**config.mk**
```make
export PLATFORM = asap7
export DESIGN_NAME = beat_seq_ctrl
export DESIGN_NICKNAME = d
export VERILOG_FILES = /design/src/rtl/beat_seq_ctrl.sv
export SDC_FILE = /design/constraint.sdc
export NUM_CORES = 1
export LEC_CHECK = 0
export ABC_AREA = 0
export BUFFER_PORTS_ARGS = -buffer_cell BUFx2_ASAP7_75t_R
export CAP_MARGIN = 20
export CORE_ASPECT_RATIO = 1.1
export CORE_MARGIN = 2
export CORE_UTILIZATION = 43
export CORNER = BC
export CTS_CLUSTER_SIZE = 14
export DETAILED_ROUTE_END_ITERATION = 12
export HOLD_SLACK_MARGIN = 5.0
export PLACE_DENSITY_LB_ADDON = 0.1
export SETUP_SLACK_MARGIN = 10.0
export SYNTH_ARGS = -nofsm -noshare
export SYNTH_HDL_FRONTEND = slang
export SYNTH_SLANG_ARGS = --single-unit
```
**constraint.sdc**
```tcl
# times in ps, capacitances in fF
create_clock -name T3 -period 290 [get_ports T3]
set_input_delay 43.5 -clock T3 [delete_from_list [all_inputs] [get_ports T3]]
set_output_delay 43.5 -clock T3 [all_outputs]
set_load 2 [all_outputs]
```
**src/rtl/beat_seq_ctrl.sv**
```systemverilog
// beat_seq_ctrl: machine-cycle sequencer for the hardwired controller.
// Generates the one-hot beat vector W internally, latches the console mode
// from the raw switches, counts setup cycles (PHASE/STO) and console
// transfers, and ends a console run after XFER_LEN transfers.
// All state updates happen on the falling edge of T3; CLR is an
// asynchronous active-low reset.
// Optional feature macro: BEAT_STEP_EN. It adds the STEP input for
// single-beat stepping with START.
module beat_seq_ctrl #(
  parameter int NBEATS = 3,   // beats per machine cycle, 2..8
  parameter int NPHASE = 2,   // setup cycles before STO, 1..7
  parameter int CNT_W  = 8    // transfer length / counter width
) (
  input  logic              T3,
  input  logic              CLR,
  input  logic              START,
`ifdef BEAT_STEP_EN
  input  logic              STEP,
`endif
  input  logic              RSWA,
  input  logic              RSWB,
  input  logic              RSWC,
  input  logic              SHORT,
  input  logic              LONG,
  input  logic              STOP,
  input  logic [CNT_W-1:0]  XFER_LEN,
  output logic [NBEATS-1:0] W,
  output logic              SWA,
  output logic              SWB,
  output logic              SWC,
  output logic [2:0]        PHASE,
  output logic              STO,
  output logic              RUN,
  output logic              DONE,
  output logic [CNT_W-1:0]  XFER_CNT
);

  localparam logic [2:0]        PHASE_MAX = 3'(NPHASE);
  localparam logic [NBEATS-1:0] BEAT0     = {{(NBEATS-1){1'b0}}, 1'b1};
  localparam logic [CNT_W-1:0]  CNT_ONE   = {{(CNT_W-1){1'b0}}, 1'b1};

  typedef enum logic {
    S_IDLE = 1'b0,
    S_RUN  = 1'b1
  } state_t;

  state_t            state, state_nxt;
  logic [NBEATS-1:0] w_q, w_nxt;
  logic [2:0]        mode_q, mode_nxt;
  logic [2:0]        phase_q, phase_nxt;
  logic              done_q, done_nxt;
  logic [CNT_W-1:0]  cnt_q, cnt_nxt;

  logic [2:0]        raw_mode;
  logic              advance;
  logic              cycle_end;
  logic              console;
  logic              len_hit;
  logic [CNT_W-1:0]  cnt_inc;

  assign raw_mode = {RSWC, RSWB, RSWA};

  // A beat transition happens on every edge while running, unless stepping
  // is enabled, in which case only edges with START held high advance.
`ifdef BEAT_STEP_EN
  assign advance = (state == S_RUN) && (!STEP || START);
`else
  assign advance = (state == S_RUN);
`endif

  // SHORT ends at beat 0 before LONG is considered; on the last beat the
  // cycle always ends, so LONG has no effect when NBEATS is 2.
  assign cycle_end = (w_q[0] && SHORT) || (w_q[1] && !LONG) || w_q[NBEATS-1];

  // Console modes are exactly one switch set; 000 is program execution.
  assign console = (mode_q == 3'b001) || (mode_q == 3'b010) || (mode_q == 3'b100);
  assign cnt_inc = cnt_q + CNT_ONE;

  // Next-state and datapath decode for the idle/run controller.
  always_comb begin
    // NOTE: every variable gets its hold value first so that no path through
    // the case/if tree leaves it unassigned, which would infer a latch.
    state_nxt = state;
    w_nxt     = w_q;
    mode_nxt  = mode_q;
    phase_nxt = phase_q;
    done_nxt  = done_q;
    cnt_nxt   = cnt_q;
    len_hit   = 1'b0;

    case (state)
      S_IDLE: begin
        if (START) begin
          state_nxt = S_RUN;
          w_nxt     = BEAT0;
          done_nxt  = 1'b0;
          mode_nxt  = raw_mode;
          // A new mode restarts setup and transfer counting; the same mode
          // resumes where the previous run left off.
          if (raw_mode != mode_q) begin
            phase_nxt = 3'd0;
            cnt_nxt   = '0;
          end
        end
      end

      S_RUN: begin
        if (advance) begin
          if (!cycle_end) begin
            w_nxt = w_q << 1;
          end else begin
            // Bookkeeping for the completed cycle: setup first, then
            // transfer counting once setup is complete.
            if (phase_q < PHASE_MAX) begin
              phase_nxt = phase_q + 3'd1;
            end else if (console) begin
              cnt_nxt = cnt_inc;
              len_hit = (XFER_LEN != '0) && (cnt_inc == XFER_LEN);
            end
            // Termination: a reached transfer length wins over STOP, and
            // STOP halts any cycle, including setup cycles.
            if (len_hit) begin
              done_nxt  = 1'b1;
              state_nxt = S_IDLE;
              w_nxt     = '0;
            end else if (STOP) begin
              state_nxt = S_IDLE;
              w_nxt     = '0;
            end else begin
              w_nxt = BEAT0;
            end
          end
        end
      end

      default: begin
        state_nxt = S_IDLE;
        w_nxt     = '0;
      end
    endcase
  end

  // State register, updated on falling T3 and cleared asynchronously by CLR.
  always_ff @(negedge T3 or negedge CLR) begin
    if (!CLR) begin
      state   <= S_IDLE;
      w_q     <= '0;
      mode_q  <= 3'b000;
      phase_q <= 3'd0;
      done_q  <= 1'b0;
      cnt_q   <= '0;
    end else begin
      // NOTE: non-blocking assignments so every register samples the
      // pre-edge values computed above, independent of statement order.
      state   <= state_nxt;
      w_q     <= w_nxt;
      mode_q  <= mode_nxt;
      phase_q <= phase_nxt;
      done_q  <= done_nxt;
      cnt_q   <= cnt_nxt;
    end
  end

  assign W        = w_q;
  assign SWA      = mode_q[0];
  assign SWB      = mode_q[1];
  assign SWC      = mode_q[2];
  assign PHASE    = phase_q;
  assign STO      = (phase_q == PHASE_MAX);
  assign RUN      = (state == S_RUN);
  assign DONE     = done_q;
  assign XFER_CNT = cnt_q;

endmodule

```
==> impl_metrics.prom, run 1 <==
# TYPE chip_impl_metric gauge
chip_impl_metric{name="global_route.usage.m4",unit="%"} 3.435
chip_impl_metric{name="first_global_vias",unit=""} 1795
chip_impl_metric{name="vias",unit=""} 1750
chip_impl_metric{name="postSynthCellCount",unit=""} 150
chip_impl_metric{name="syn_area_per_cell",unit="um2"} 0.1321
chip_impl_metric{name="fp.dieH",unit="um"} 11.12
chip_impl_metric{name="port_buffers",unit=""} 36
chip_impl_metric{name="dieWidth",unit="um"} 10.47
chip_impl_metric{name="timing.slew.headroom",unit="%"} 79.61
chip_impl_info{name="synth.top_cells.by_area",value="DFFASRHQNx1_ASAP7_75t_R 36%, INVx1_ASAP7_75t_R 5.5%, AO21x1_ASAP7_75t_R 5.3%"} 1
chip_impl_metric{name="wire_per_inst",unit="um"} 1.586
chip_impl_metric{name="synth_compound_area_share",unit="%"} 18.47
chip_impl_metric{name="timing_max_transition_violations_final",unit=""} 0
chip_impl_metric{name="hpwl",unit="um"} 358.2
chip_impl_info{name="tritoncts",value="built"} 1
chip_impl_info{name="min_to",value="XFER_CNT[7]$_DFFE_NN0P_"} 1
chip_impl_metric{name="final-hold-violation-count",unit=""} 0
chip_impl_metric{name="post-route-util",unit="%"} 71.73
chip_impl_metric{name="timing_worst_slew_pin_value",unit="ps"} 65.26
chip_impl_metric{name="yosys.cell_types.count",unit=""} 36
chip_impl_metric{name="area_growth_syn_to_layout",unit="%"} 55.70
chip_impl_metric{name="buffers_and_inverters_on_the_worst_path",unit=""} 2
chip_impl_metric{name="drt_iter0_markers",unit=""} 41
chip_impl_metric{name="globalplace.congestion",unit=""} 0.5140
chip_impl_info{name="min_path_type",value="reg2reg"} 1
chip_impl_info{name="cts_root_buf",value="BUFx2_ASAP7_75t_R"} 1
chip_impl_metric{name="worst_path_largest_cell_delay",unit="ps"} 42
chip_impl_metric{name="cts_hold_buffers",unit=""} 0
chip_impl_info{name="worst_setup_path_startpoint",value="PHASE[1]$_DFFE_NN0P_"} 1
chip_impl_metric{name="std_cell_rows",unit=""} 25
chip_impl_metric{name="drv.max_cap_violation_count",unit=""} 0
chip_impl_metric{name="postPlaceCellArea",unit="um2"} 26.27
chip_impl_metric{name="finish.net_count",unit=""} 282
chip_impl_metric{name="vdd_drop_max",unit="mV"} 1.867
chip_impl_info{name="run_status",value="finished with violations"} 1
chip_impl_metric{name="worst_clock_skew",unit="ps"} 5.201
chip_impl_info{name="critical_path.top_delay_family",value="flip-flops"} 1
chip_impl_metric{name="vias_per_cell",unit=""} 5.573
chip_impl_metric{name="dp_slack",unit="ps"} -56.23
chip_impl_metric{name="grt_start_max_net_pins",unit=""} 20
chip_impl_info{name="rsz0062_at_grt",value="true"} 1
chip_impl_metric{name="wl_m3",unit="um"} 242
chip_impl_metric{name="cts_sinks",unit=""} 19
chip_impl_metric{name="ys_seq_area_share",unit="%"} 36.35
chip_impl_info{name="r2r_end",value="DONE$_DFFE_NN0P_"} 1
chip_impl_metric{name="drc",unit=""} 0
chip_impl_metric{name="fp.dieArea",unit="um2"} 116.4
chip_impl_metric{name="clock_tree.htree_level_count",unit=""} 1
chip_impl_metric{name="static-leakage-power",unit="nW"} 23.18
chip_impl_metric{name="r2r_setup_slk",unit="ps"} 53
chip_impl_metric{name="finalSetupViolCount",unit=""} 20
chip_impl_metric{name="grtUsagem3",unit="%"} 10.60
chip_impl_metric{name="synth_simple_gate_area_share",unit="%"} 22.74
chip_impl_metric{name="detailroute.wirelength.m4",unit="um"} 51
chip_impl_metric{name="multi_input_area",unit="um2"} 10.86
chip_impl_metric{name="adder_cell_share_of_the_synthesized_area",unit="%"} 0
chip_impl_metric{name="grt_overflow",unit=""} 0
chip_impl_metric{name="cts.clk_slew.worst_paths",unit="ps"} 10
chip_impl_metric{name="synth.cell_area",unit="um2"} 19.81
chip_impl_info{name="timing.rr.start",value="XFER_CNT[2]$_DFFE_NN0P_"} 1
chip_impl_info{name="cp-start-kind",value="flop"} 1
chip_impl_metric{name="cts_max_path_buffers",unit=""} 2
chip_impl_info{name="timing.setup.critical_path_class",value="reg2out"} 1
chip_impl_info{name="grt_most_used_layer",value="M3"} 1
chip_impl_metric{name="drive_above_1_share",unit="%"} 47.35
chip_impl_metric{name="final_design_area_no_fill",unit="um2"} 30.85
chip_impl_metric{name="crit_required",unit="ps"} 247
chip_impl_info{name="cp_max_stage_cell",value="DFFASRHQNx1_ASAP7_75t_R"} 1
chip_impl_info{name="min_from",value="XFER_CNT[7]$_DFFE_NN0P_"} 1
chip_impl_metric{name="drt_pass1_iterations",unit=""} 2
chip_impl_metric{name="critPathArrivalTime",unit="ps"} 280
chip_impl_metric{name="yosysWarningCount",unit=""} 1
chip_impl_metric{name="io_pins",unit=""} 37
chip_impl_metric{name="sequentialPowerShare",unit="%"} 36.8
chip_impl_metric{name="initial_utilization",unit="%"} 46.07
chip_impl_metric{name="clk_latency",unit="ps"} 47
chip_impl_metric{name="post_synthesis_sequential_element_count",unit=""} 19
chip_impl_metric{name="power.share.combinational",unit="%"} 14.2
chip_impl_metric{name="net-switching-power",unit="mW"} 0.07500
chip_impl_metric{name="critical_path.max_fanout",unit=""} 2
chip_impl_metric{name="finalSetupTns",unit="ps"} -311.0
chip_impl_metric{name="timing.hold.worst_path_depth",unit=""} 2
chip_impl_metric{name="layout.filler_cells",unit=""} 242
chip_impl_metric{name="cellInternalPower",unit="mW"} 0.1192
chip_impl_metric{name="final_antenna_net_count",unit=""} 0
chip_impl_metric{name="clock_power_share",unit="%"} 49.0
chip_impl_metric{name="synth_top_area_share",unit="%"} 36.35
chip_impl_metric{name="switching_share",unit="%"} 38.61
chip_impl_metric{name="num_antenna_cells",unit=""} 0
chip_impl_info{name="violations",value="negative setup slack"} 1
chip_impl_metric{name="path_depth_of_the_worst_reg2reg_path",unit=""} 8
chip_impl_metric{name="inserted_clock_buffers",unit=""} 3
chip_impl_metric{name="m2_resource_use_gr",unit="%"} 9.690
chip_impl_info{name="synth_comb_area_leader",value="simple AND/OR/NAND/NOR gates"} 1
chip_impl_metric{name="pwr_density_cell",unit="mW/mm2"} 6295
chip_impl_metric{name="core_region_area",unit="um2"} 43.01
chip_impl_metric{name="totalPowerFinal",unit="mW"} 0.1942
chip_impl_info{name="crit_chain",value="INVx1 -> AND3x1 -> BUFx3"} 1
chip_impl_info{name="worstSetupEndpointType",value="output port"} 1
chip_impl_metric{name="global_route_wire_length_before_repair",unit="um"} 810
chip_impl_metric{name="overall_routing_resource_usage",unit="%"} 5.269
chip_impl_metric{name="share_of_the_synthesized_netlist_area_taken_by_xor_and_xnor_gates",unit="%"} 12.44
chip_impl_metric{name="drt-m2-wl",unit="um"} 179
chip_impl_info{name="post_synthesis_cell_type_with_the_largest_combined_area",value="DFFASRHQNx1_ASAP7_75t_R"} 1
chip_impl_metric{name="wirelength",unit="um"} 498
chip_impl_metric{name="async_reset_ff_share",unit="%"} 100.0
chip_impl_metric{name="layout_setup_ws",unit="ps"} -33.73
chip_impl_info{name="dominantRegCellSynth",value="DFFASRHQNx1_ASAP7_75t_R"} 1
chip_impl_metric{name="area.sequential",unit="um2"} 7.203
-- stage by stage --
step           hold WS [ps]  cells
6_report              51.81    314
4_1_cts               51.77    307
5_1_grt               54.08    314
3_3_place_gp          49.97    270
2_1_floorplan         46.87    168
3_5_place_dp          51.09    270
-- what timing repair did --
| item | 4_1_cts | 5_1_grt |
|---|---|---|
| gates cloned | 1 | 0 |
| endpoints found under the setup margin | 31 | 30 |
| resized for setup | 47 | 8 |
| setup buffers | 14 | 7 |
| pin swaps | 18 | 7 |
-- logic make-up (layout without fill, tap and decap cells) --
| kind of cell | after synthesis | count (layout) |
|---|---|---|
| simple gates | 48 | 48 |
| buf+inv | 34 | 130 |
| compound gates | 33 | 33 |
| flops | 19 | 19 |
| xor+xnor | 15 | 15 |
| other cells | 1 | 19 |
-- layer usage --
layer / share of wire [%] / vias up
M7: 0 / -
M6: 0 / 0
M5: 5.0 / 0
M4: 10 / 31
M3: 49 / 101
M2: 36 / 924
M1: - / 694
-- synth_stat cells (2+ instances only) --
cell type	instances
XOR2x2_ASAP7_75t_R	6
XNOR2x2_ASAP7_75t_R	5
XOR2x1_ASAP7_75t_R	3
AND2x2_ASAP7_75t_R	6
DFFASRHQNx1_ASAP7_75t_R	19
INVx1_ASAP7_75t_R	25
NOR2x1_ASAP7_75t_R	11
AND4x1_ASAP7_75t_R	4
AND3x1_ASAP7_75t_R	4
BUFx2_ASAP7_75t_R	2
BUFx4f_ASAP7_75t_R	2
INVx2_ASAP7_75t_R	3
OAI21x1_ASAP7_75t_R	4
AO32x1_ASAP7_75t_R	2
NAND2x1_ASAP7_75t_R	8
OA211x2_ASAP7_75t_R	3
OR3x1_ASAP7_75t_R	7
AO21x1_ASAP7_75t_R	12
OR2x2_ASAP7_75t_R	2
BUFx6f_ASAP7_75t_R	2
OA22x2_ASAP7_75t_R	2
OA21x2_ASAP7_75t_R	4
-- power groups by stage --
stage                     combinational, mW  clock (mW)  sequential (mW)
after floorplan                      0.0110      0.0206           0.0730
after CTS                            0.0256      0.0965           0.0715
after detailed placement             0.0222      0.0206           0.0730
final                                0.0276      0.0952           0.0715
after global placement               0.0220      0.0206           0.0730
after global routing                 0.0287       0.108           0.0713
-- sequential cells by signal, indices dropped and copies added (netlist names) --
register / count
XFER_CNT: 8
PHASE: 3
W: 3
mode_q: 3
DONE: 1
RUN: 1
-- placed cells by master (no fill, tap or decap), drive strengths merged, types with 2 or more instances in the layout --
cell type,instances
BUF,83
INV,47
DFFASRHQN,19
TIEHI,19
AO21,13
NOR2,11
XOR2,9
NAND2,8
OR3,7
XNOR2,6
AND2,6
AND4,5
AND3,4
OAI21,4
OA21,4
OA211,3
AO32,3
OA22,2
OR2,2
OR4,2
-- how the worst max path moves through the flow --
stage                                   end  slack [ps]  depth (start not counted)
detailed placement  XFER_CNT[5]$_DFFE_NN0P_         -56                          8
finish                                  STO         -34                          3
CTS                                     STO         -33                          3
floorplan           XFER_CNT[6]$_DFFE_NN0P_         -33                          7
global placement    XFER_CNT[5]$_DFFE_NN0P_         -54                          8
global route                            STO         -42                          3
-- worst min-delay path: stages, from the launching register on --
cell                     delay, ps
DFFASRHQNx1_ASAP7_75t_R         41
INVx1_ASAP7_75t_R                8
AO21x1_ASAP7_75t_R              15
-- cell type report --
cell class                      count  area share, %
Tap cell                           50          4.726
Inverter                           27          4.301
Clock inverter                     20          2.930
Clock buffer                        3         0.7089
Timing Repair Buffer               80          26.09
Tie cell                           19          2.694
Multi-Input combinational cell     96          35.21
Sequential cell                    19          23.35
(Power assumes the default switching activity.)
==> run 2: changes to the inputs <==
clock period = 280 ps   (was 290 ps; I/O delays follow)
==> run 2 against run 1 <==
Net effect: the run still ends with negative setup slack unresolved; clock skew decreased by 0.48 ps; count of clock-buffer cells in the layout unchanged; final area increased by 0.76%; combinational power increased by 2%; die area unchanged; register-to-register slack got worse by 6 ps; non-clock buffer count increased by 1; sequential share of layout area decreased by 0.18 points.
==> impl_metrics.prom, run 2 (synthesized netlist as in run 1, its figures left out) <==
# TYPE chip_impl_metric gauge
chip_impl_metric{name="globalplace.congestion",unit=""} 0.5148
chip_impl_metric{name="critPathArrivalTime",unit="ps"} 274
chip_impl_metric{name="timing_worst_slew_pin_value",unit="ps"} 65.52
chip_impl_info{name="r2r_end",value="DONE$_DFFE_NN0P_"} 1
chip_impl_info{name="run_status",value="finished with violations"} 1
chip_impl_metric{name="std_cell_rows",unit=""} 25
chip_impl_metric{name="cts_sinks",unit=""} 19
chip_impl_metric{name="io_pins",unit=""} 37
chip_impl_info{name="timing.rr.start",value="mode_q[1]$_DFFE_NN0P_"} 1
chip_impl_metric{name="critical_path.max_fanout",unit=""} 2
chip_impl_metric{name="switching_share",unit="%"} 38.65
chip_impl_metric{name="finish.net_count",unit=""} 283
chip_impl_metric{name="final-hold-violation-count",unit=""} 0
chip_impl_metric{name="vdd_drop_max",unit="mV"} 1.723
chip_impl_metric{name="drv.max_cap_violation_count",unit=""} 0
chip_impl_metric{name="clock_power_share",unit="%"} 49.1
chip_impl_metric{name="area_growth_syn_to_layout",unit="%"} 56.88
chip_impl_info{name="cp-start-kind",value="flop"} 1
chip_impl_info{name="min_to",value="XFER_CNT[5]$_DFFE_NN0P_"} 1
chip_impl_info{name="crit_chain",value="INVx2 -> AND3x1 -> BUFx3"} 1
chip_impl_info{name="rsz0062_at_grt",value="true"} 1
chip_impl_metric{name="global_route_wire_length_before_repair",unit="um"} 804
chip_impl_info{name="final_common_cell",value="BUFx3_ASAP7_75t_R"} 1
chip_impl_metric{name="port_buffers",unit=""} 36
chip_impl_metric{name="static-leakage-power",unit="nW"} 23.60
chip_impl_metric{name="timing.slew.headroom",unit="%"} 79.53
chip_impl_metric{name="timing_max_transition_violations_final",unit=""} 0
chip_impl_metric{name="cts_max_path_buffers",unit=""} 2
chip_impl_metric{name="vias_per_cell",unit=""} 5.524
chip_impl_metric{name="num_antenna_cells",unit=""} 0
chip_impl_info{name="min_path_type",value="reg2reg"} 1
chip_impl_metric{name="fp.dieH",unit="um"} 11.12
chip_impl_metric{name="sequentialPowerShare",unit="%"} 36.9
chip_impl_metric{name="worst_path_largest_cell_delay",unit="ps"} 46
chip_impl_metric{name="buffers_and_inverters_on_the_worst_path",unit=""} 2
chip_impl_metric{name="drive_above_1_share",unit="%"} 47.55
chip_impl_metric{name="timing.hold.worst_path_depth",unit=""} 2
chip_impl_metric{name="postPlaceCellArea",unit="um2"} 26.19
chip_impl_metric{name="final_antenna_net_count",unit=""} 0
chip_impl_metric{name="vias",unit=""} 1740
chip_impl_metric{name="totalPowerFinal",unit="mW"} 0.2005
chip_impl_metric{name="largest_register_ffs",unit=""} 8
chip_impl_metric{name="path_depth_of_the_worst_reg2reg_path",unit=""} 9
chip_impl_metric{name="inserted_clock_buffers",unit=""} 3
chip_impl_metric{name="hold_ws",unit="ps"} 52.15
chip_impl_info{name="layout_common_cells",value="58 x BUFx3_ASAP7_75t_R, 38 x INVx1_ASAP7_75t_R, 19 x DFFASRHQNx1_ASAP7_75t_R, 19 x TIEHIx1_ASAP7_75t_R, 12 x AO21x1_ASAP7_75t_R"} 1
chip_impl_metric{name="wirelength",unit="um"} 495
chip_impl_metric{name="finalSetupViolCount",unit=""} 22
chip_impl_metric{name="fp.dieArea",unit="um2"} 116.4
chip_impl_metric{name="cts_hold_buffers",unit=""} 0
chip_impl_metric{name="layout.filler_cells",unit=""} 244
chip_impl_metric{name="worst_clock_skew",unit="ps"} 4.725
chip_impl_metric{name="dp_slack",unit="ps"} -58.77
chip_impl_info{name="min_from",value="XFER_CNT[5]$_DFFE_NN0P_"} 1
chip_impl_metric{name="hpwl",unit="um"} 356.9
chip_impl_metric{name="overall_routing_resource_usage",unit="%"} 5.240
chip_impl_metric{name="grt_start_max_net_pins",unit=""} 20
chip_impl_metric{name="drt_pass1_iterations",unit=""} 3
chip_impl_metric{name="initial_utilization",unit="%"} 46.07
chip_impl_metric{name="pwr_density_cell",unit="mW/mm2"} 6451
chip_impl_metric{name="layout_setup_ws",unit="ps"} -35.68
chip_impl_metric{name="wire_per_inst",unit="um"} 1.571
chip_impl_info{name="timing.setup.critical_path_class",value="reg2out"} 1
chip_impl_metric{name="drc",unit=""} 0
chip_impl_metric{name="net-switching-power",unit="mW"} 0.07751
chip_impl_metric{name="dieWidth",unit="um"} 10.47
chip_impl_metric{name="multi_input_area",unit="um2"} 10.86
chip_impl_metric{name="r2r_setup_slk",unit="ps"} 47
chip_impl_metric{name="area.sequential",unit="um2"} 7.203
chip_impl_info{name="critical_path.top_delay_family",value="flip-flops"} 1
chip_impl_metric{name="cellInternalPower",unit="mW"} 0.1230
chip_impl_metric{name="crit_required",unit="ps"} 238
chip_impl_metric{name="drt_iter0_markers",unit=""} 14
chip_impl_metric{name="first_global_vias",unit=""} 1826
chip_impl_metric{name="cts.clk_slew.worst_paths",unit="ps"} 10
chip_impl_info{name="worstSetupEndpointType",value="output port"} 1
chip_impl_metric{name="grt_overflow",unit=""} 0
chip_impl_info{name="cp_max_stage_cell",value="DFFASRHQNx1_ASAP7_75t_R"} 1
chip_impl_metric{name="power.share.combinational",unit="%"} 14.0
chip_impl_metric{name="clock_tree.htree_level_count",unit=""} 1
chip_impl_metric{name="clk_latency",unit="ps"} 46
chip_impl_info{name="violations",value="negative setup slack"} 1
chip_impl_info{name="tritoncts",value="built"} 1
chip_impl_metric{name="core_region_area",unit="um2"} 43.01
chip_impl_metric{name="final_design_area_no_fill",unit="um2"} 31.08
chip_impl_info{name="cts_root_buf",value="BUFx2_ASAP7_75t_R"} 1
## run 2: changes by cell type in the layout (fill, tap and decap cells not counted), sizes merged
cell / delta
BUF: +1
## run 2: metrics by stage
stage	utilization (%)	TNS (ps)	std cells
detailed placement	60.88	-588.2	269
finish	72.27	-379.8	315
global placement	60.88	-574.7	269
floorplan	-	-346.2	168
CTS	70.44	-385.8	309
global route	72.27	-501.6	315
## run 2: metal layers
layer  GRT usage [%]  wire (um)
M2             9.641        175
M3             10.47        237
M4             3.126         53
M5             2.446         29
M6                 0          0
M7                 0          0
## run 2: worst max path at each step
stage / startpoint / end / slack, ps / cells after the start
floorplan: RSWC / XFER_CNT[6]$_DFFE_NN0P_ / -37 / 7
global placement: RSWB / XFER_CNT[5]$_DFFE_NN0P_ / -57 / 8
detailed placement: RSWB / XFER_CNT[5]$_DFFE_NN0P_ / -59 / 8
CTS: PHASE[1]$_DFFE_NN0P_ / STO / -36 / 3
global route: PHASE[1]$_DFFE_NN0P_ / STO / -41 / 3
finish: PHASE[1]$_DFFE_NN0P_ / STO / -36 / 3
## run 2: tightest hold or removal path, stage by stage (launching register included)
cell,delay (ps)
DFFASRHQNx1_ASAP7_75t_R,41
INVx1_ASAP7_75t_R,8
AO21x1_ASAP7_75t_R,15
## run 2: what timing repair did
item                                    4_1_cts  5_1_grt
cloned                                        1        0
resized for setup                            50        6
endpoints found under the setup margin       31       30
setup buffers                                17        6
pin swaps                                    18       10
## run 2: area by class of cell
cell class | instances | area share, %
well taps | 50 | 4.690
repair buffers | 81 | 26.64
multi-input cells | 96 | 34.94
clock inverters | 20 | 2.908
inverters | 27 | 4.268
clock buffers | 3 | 0.7036
flip-flops and latches | 19 | 23.17
tie cells | 19 | 2.674
## run 2: power groups by stage
stage | sequential (mW) | combinational [mW] | clock (mW)
finish | 0.0740 | 0.0281 | 0.0984
global route | 0.0739 | 0.0293 | 0.112
detailed placement | 0.0756 | 0.0226 | 0.0213
floorplan | 0.0756 | 0.0114 | 0.0213
global placement | 0.0756 | 0.0224 | 0.0213
CTS | 0.0740 | 0.0269 | 0.0995
==> run 3: changes to the inputs <==
GPL_TIMING_DRIVEN = 0   (was unset)
SKIP_CTS_REPAIR_TIMING = 1   (was unset)
==> run 3 against run 2 <==
Net effect: the run still ends with negative setup slack unresolved; hold slack gained 5.2 ps; non-clock buffer count grew 4; power shrank 0.64%; clock skew grew 0.72 ps; first-iteration DRC count grew 36%; flip-flop and latch count is the same; final area grew 2.1%; sequential share of layout area shrank 0.47 points; final cell count grew 1.3%; global-route usage shrank 0.58 points; clock power grew 0.4%; largest power group unchanged; highest routed layer unchanged.
==> impl_metrics.prom, run 3 (synthesized netlist as in run 1, its figures left out) <==
# TYPE chip_impl_metric gauge
chip_impl_metric{name="post-route-util",unit="%"} 73.76
chip_impl_metric{name="timing.hold.worst_path_depth",unit=""} 2
chip_impl_metric{name="r2r_setup_slk",unit="ps"} 45
chip_impl_info{name="min_from",value="PHASE[2]$_DFFE_NN0P_"} 1
chip_impl_info{name="violations",value="negative setup slack"} 1
chip_impl_metric{name="grt_overflow",unit=""} 0
chip_impl_metric{name="area_growth_syn_to_layout",unit="%"} 60.12
chip_impl_metric{name="worst_path_largest_cell_delay",unit="ps"} 51
chip_impl_info{name="r2r_end",value="DONE$_DFFE_NN0P_"} 1
chip_impl_info{name="timing.setup.critical_path_class",value="reg2out"} 1
chip_impl_metric{name="clk_latency",unit="ps"} 47
chip_impl_metric{name="inserted_clock_buffers",unit=""} 3
chip_impl_metric{name="layout_setup_ws",unit="ps"} -46.25
chip_impl_metric{name="layout.filler_cells",unit=""} 232
chip_impl_metric{name="initial_utilization",unit="%"} 46.07
chip_impl_info{name="rsz0062_at_grt",value="true"} 1
chip_impl_metric{name="wirelength",unit="um"} 503
chip_impl_metric{name="hold_ws",unit="ps"} 57.37
chip_impl_metric{name="multi_input_area",unit="um2"} 11.04
chip_impl_metric{name="clock_tree.htree_level_count",unit=""} 1
chip_impl_metric{name="path_depth_of_the_worst_reg2reg_path",unit=""} 8
chip_impl_info{name="run_status",value="finished with violations"} 1
chip_impl_metric{name="cts_sinks",unit=""} 19
chip_impl_metric{name="hpwl",unit="um"} 342.8
chip_impl_info{name="cp-start-kind",value="flop"} 1
chip_impl_metric{name="drv.max_cap_violation_count",unit=""} 0
chip_impl_metric{name="drt_iter0_markers",unit=""} 19
chip_impl_info{name="worst_setup_path_startpoint",value="RUN$_DFF_NN0_"} 1
chip_impl_metric{name="final_antenna_net_count",unit=""} 0
chip_impl_metric{name="core_region_area",unit="um2"} 43.01
chip_impl_metric{name="overall_routing_resource_usage",unit="%"} 4.659
chip_impl_metric{name="wire_per_inst",unit="um"} 1.577
chip_impl_metric{name="area.sequential",unit="um2"} 7.203
chip_impl_metric{name="finalSetupViolCount",unit=""} 28
chip_impl_metric{name="dp_slack",unit="ps"} -63.60
chip_impl_info{name="critical_path.top_delay_family",value="flip-flops"} 1
chip_impl_metric{name="timing.slew.headroom",unit="%"} 80.27
chip_impl_info{name="worstSetupEndpointType",value="output port"} 1
chip_impl_metric{name="drc",unit=""} 0
chip_impl_metric{name="fp.dieArea",unit="um2"} 116.4
chip_impl_info{name="timing.rr.start",value="XFER_CNT[0]$_DFFE_NN0P_"} 1
chip_impl_info{name="min_to",value="PHASE[2]$_DFFE_NN0P_"} 1
chip_impl_metric{name="globalplace.congestion",unit=""} 0.5120
chip_impl_info{name="layout_common_cells",value="58 x BUFx3_ASAP7_75t_R, 35 x INVx1_ASAP7_75t_R, 19 x DFFASRHQNx1_ASAP7_75t_R, 19 x TIEHIx1_ASAP7_75t_R, 14 x BUFx6f_ASAP7_75t_R"} 1
chip_impl_metric{name="buffers_and_inverters_on_the_worst_path",unit=""} 3
chip_impl_metric{name="critPathArrivalTime",unit="ps"} 284
chip_impl_info{name="tritoncts",value="built"} 1
chip_impl_metric{name="cts.clk_slew.worst_paths",unit="ps"} 12
chip_impl_metric{name="global_route_wire_length_before_repair",unit="um"} 714
chip_impl_metric{name="first_global_vias",unit=""} 1605
chip_impl_metric{name="std_cell_rows",unit=""} 25
chip_impl_info{name="cts_root_buf",value="BUFx2_ASAP7_75t_R"} 1
chip_impl_info{name="crit_chain",value="INVx1 -> BUFx6f -> BUFx6f"} 1
chip_impl_metric{name="num_antenna_cells",unit=""} 0
chip_impl_metric{name="grt_start_max_net_pins",unit=""} 20
chip_impl_metric{name="timing_max_transition_violations_final",unit=""} 0
chip_impl_metric{name="dieWidth",unit="um"} 10.47
chip_impl_metric{name="port_buffers",unit=""} 36
chip_impl_info{name="final_common_cell",value="BUFx3_ASAP7_75t_R"} 1
chip_impl_metric{name="vias_per_cell",unit=""} 5.683
chip_impl_metric{name="fp.dieH",unit="um"} 11.12
chip_impl_metric{name="cts_max_path_buffers",unit=""} 2
chip_impl_metric{name="finalSetupTns",unit="ps"} -502.0
chip_impl_metric{name="timing_worst_slew_pin_value",unit="ps"} 63.13
chip_impl_metric{name="critical_path.max_fanout",unit=""} 5
chip_impl_info{name="min_path_type",value="reg2reg"} 1
chip_impl_metric{name="drive_above_1_share",unit="%"} 50.56
chip_impl_metric{name="vias",unit=""} 1813
chip_impl_metric{name="crit_required",unit="ps"} 238
chip_impl_metric{name="pwr_density_cell",unit="mW/mm2"} 6280
chip_impl_metric{name="vdd_drop_max",unit="mV"} 1.671
chip_impl_metric{name="largest_register_ffs",unit=""} 8
chip_impl_metric{name="drt_pass1_iterations",unit=""} 2
chip_impl_metric{name="static-leakage-power",unit="nW"} 25.15
chip_impl_metric{name="io_pins",unit=""} 37
chip_impl_metric{name="final-hold-violation-count",unit=""} 0
chip_impl_metric{name="finish.net_count",unit=""} 287
chip_impl_info{name="cp_max_stage_cell",value="DFFASRHQNx1_ASAP7_75t_R"} 1
chip_impl_metric{name="worst_clock_skew",unit="ps"} 5.445
chip_impl_info{name="most_used_cell_along_the_critical_path",value="BUFx6f_ASAP7_75t_R"} 1
chip_impl_metric{name="totalPowerFinal",unit="mW"} 0.1993
run 3: cell types whose count changed in the layout (fill, tap and decap cells not counted):
| cell | previous run | this run |
|---|---|---|
| BUFx6f_ASAP7_75t_R | 10 | 14 |
| INVx1_ASAP7_75t_R | 38 | 35 |
| BUFx2_ASAP7_75t_R | 11 | 13 |
| NAND2x1_ASAP7_75t_R | 8 | 6 |
| NAND2x2_ASAP7_75t_R | 0 | 2 |
| BUFx12f_ASAP7_75t_R | 4 | 3 |
| BUFx4f_ASAP7_75t_R | 1 | 0 |
| INVx2_ASAP7_75t_R | 7 | 8 |
| INVx4_ASAP7_75t_R | 1 | 2 |
| INVx5_ASAP7_75t_R | 0 | 1 |
| NOR2x1_ASAP7_75t_R | 11 | 10 |
| NOR2x2_ASAP7_75t_R | 0 | 1 |
run 3: stage by stage:
stage | instance area [um2] | std cells
finish | 31.73 | 319
floorplan | 20.91 | 168
global route | 31.73 | 319
global placement | 24.99 | 254
detailed placement | 24.99 | 254
CTS | 26.07 | 276
run 3: final cells by class:
type,count,share of cell area (%)
timing repair buffer,79,24.68
multi-input combinational,96,34.79
clock inverter,20,2.849
clock buffer,3,0.6893
tap,50,4.596
sequential,19,22.70
buffer,6,2.528
inverter,27,4.550
tie,19,2.619
run 3: tightest hold or removal path, cell delays in order, from the launching register on:
cell	delay, ps
DFFASRHQNx1_ASAP7_75t_R	46
BUFx3_ASAP7_75t_R	16
NOR2x1_ASAP7_75t_R	7
run 3: power breakdown:
| group | internal, mW | switching [mW] | total, mW | leakage, nW |
|---|---|---|---|---|
| combinational | 0.0149 | 0.0115 | 0.0264 | 22.4 |
| clock | 0.0326 | 0.0662 | 0.0988 | 0.489 |
| sequential | 0.0740 | 0 | 0.0740 | 2.23 |
| total | 0.122 | 0.0777 | 0.199 | 25.1 |
run 3: worst max-delay path by stage:
stage / end / slack, ps / cells after the start
4_1_cts: RUN / -66 / 3
2_1_floorplan: XFER_CNT[6]$_DFFE_NN0P_ / -37 / 7
6_report: RUN / -46 / 3
5_1_grt: RUN / -53 / 3
3_3_place_gp: XFER_CNT[1]$_DFFE_NN0P_ / -63 / 8
3_5_place_dp: XFER_CNT[6]$_DFFE_NN0P_ / -64 / 8
run 3: routing by layer:
layer | global-route usage, % | routed length, um
M7 | 0 | 0
M6 | 0 | 0
M5 | 2.481 | 34
M4 | 3.023 | 55
M3 | 8.779 | 237
M2 | 8.706 | 175
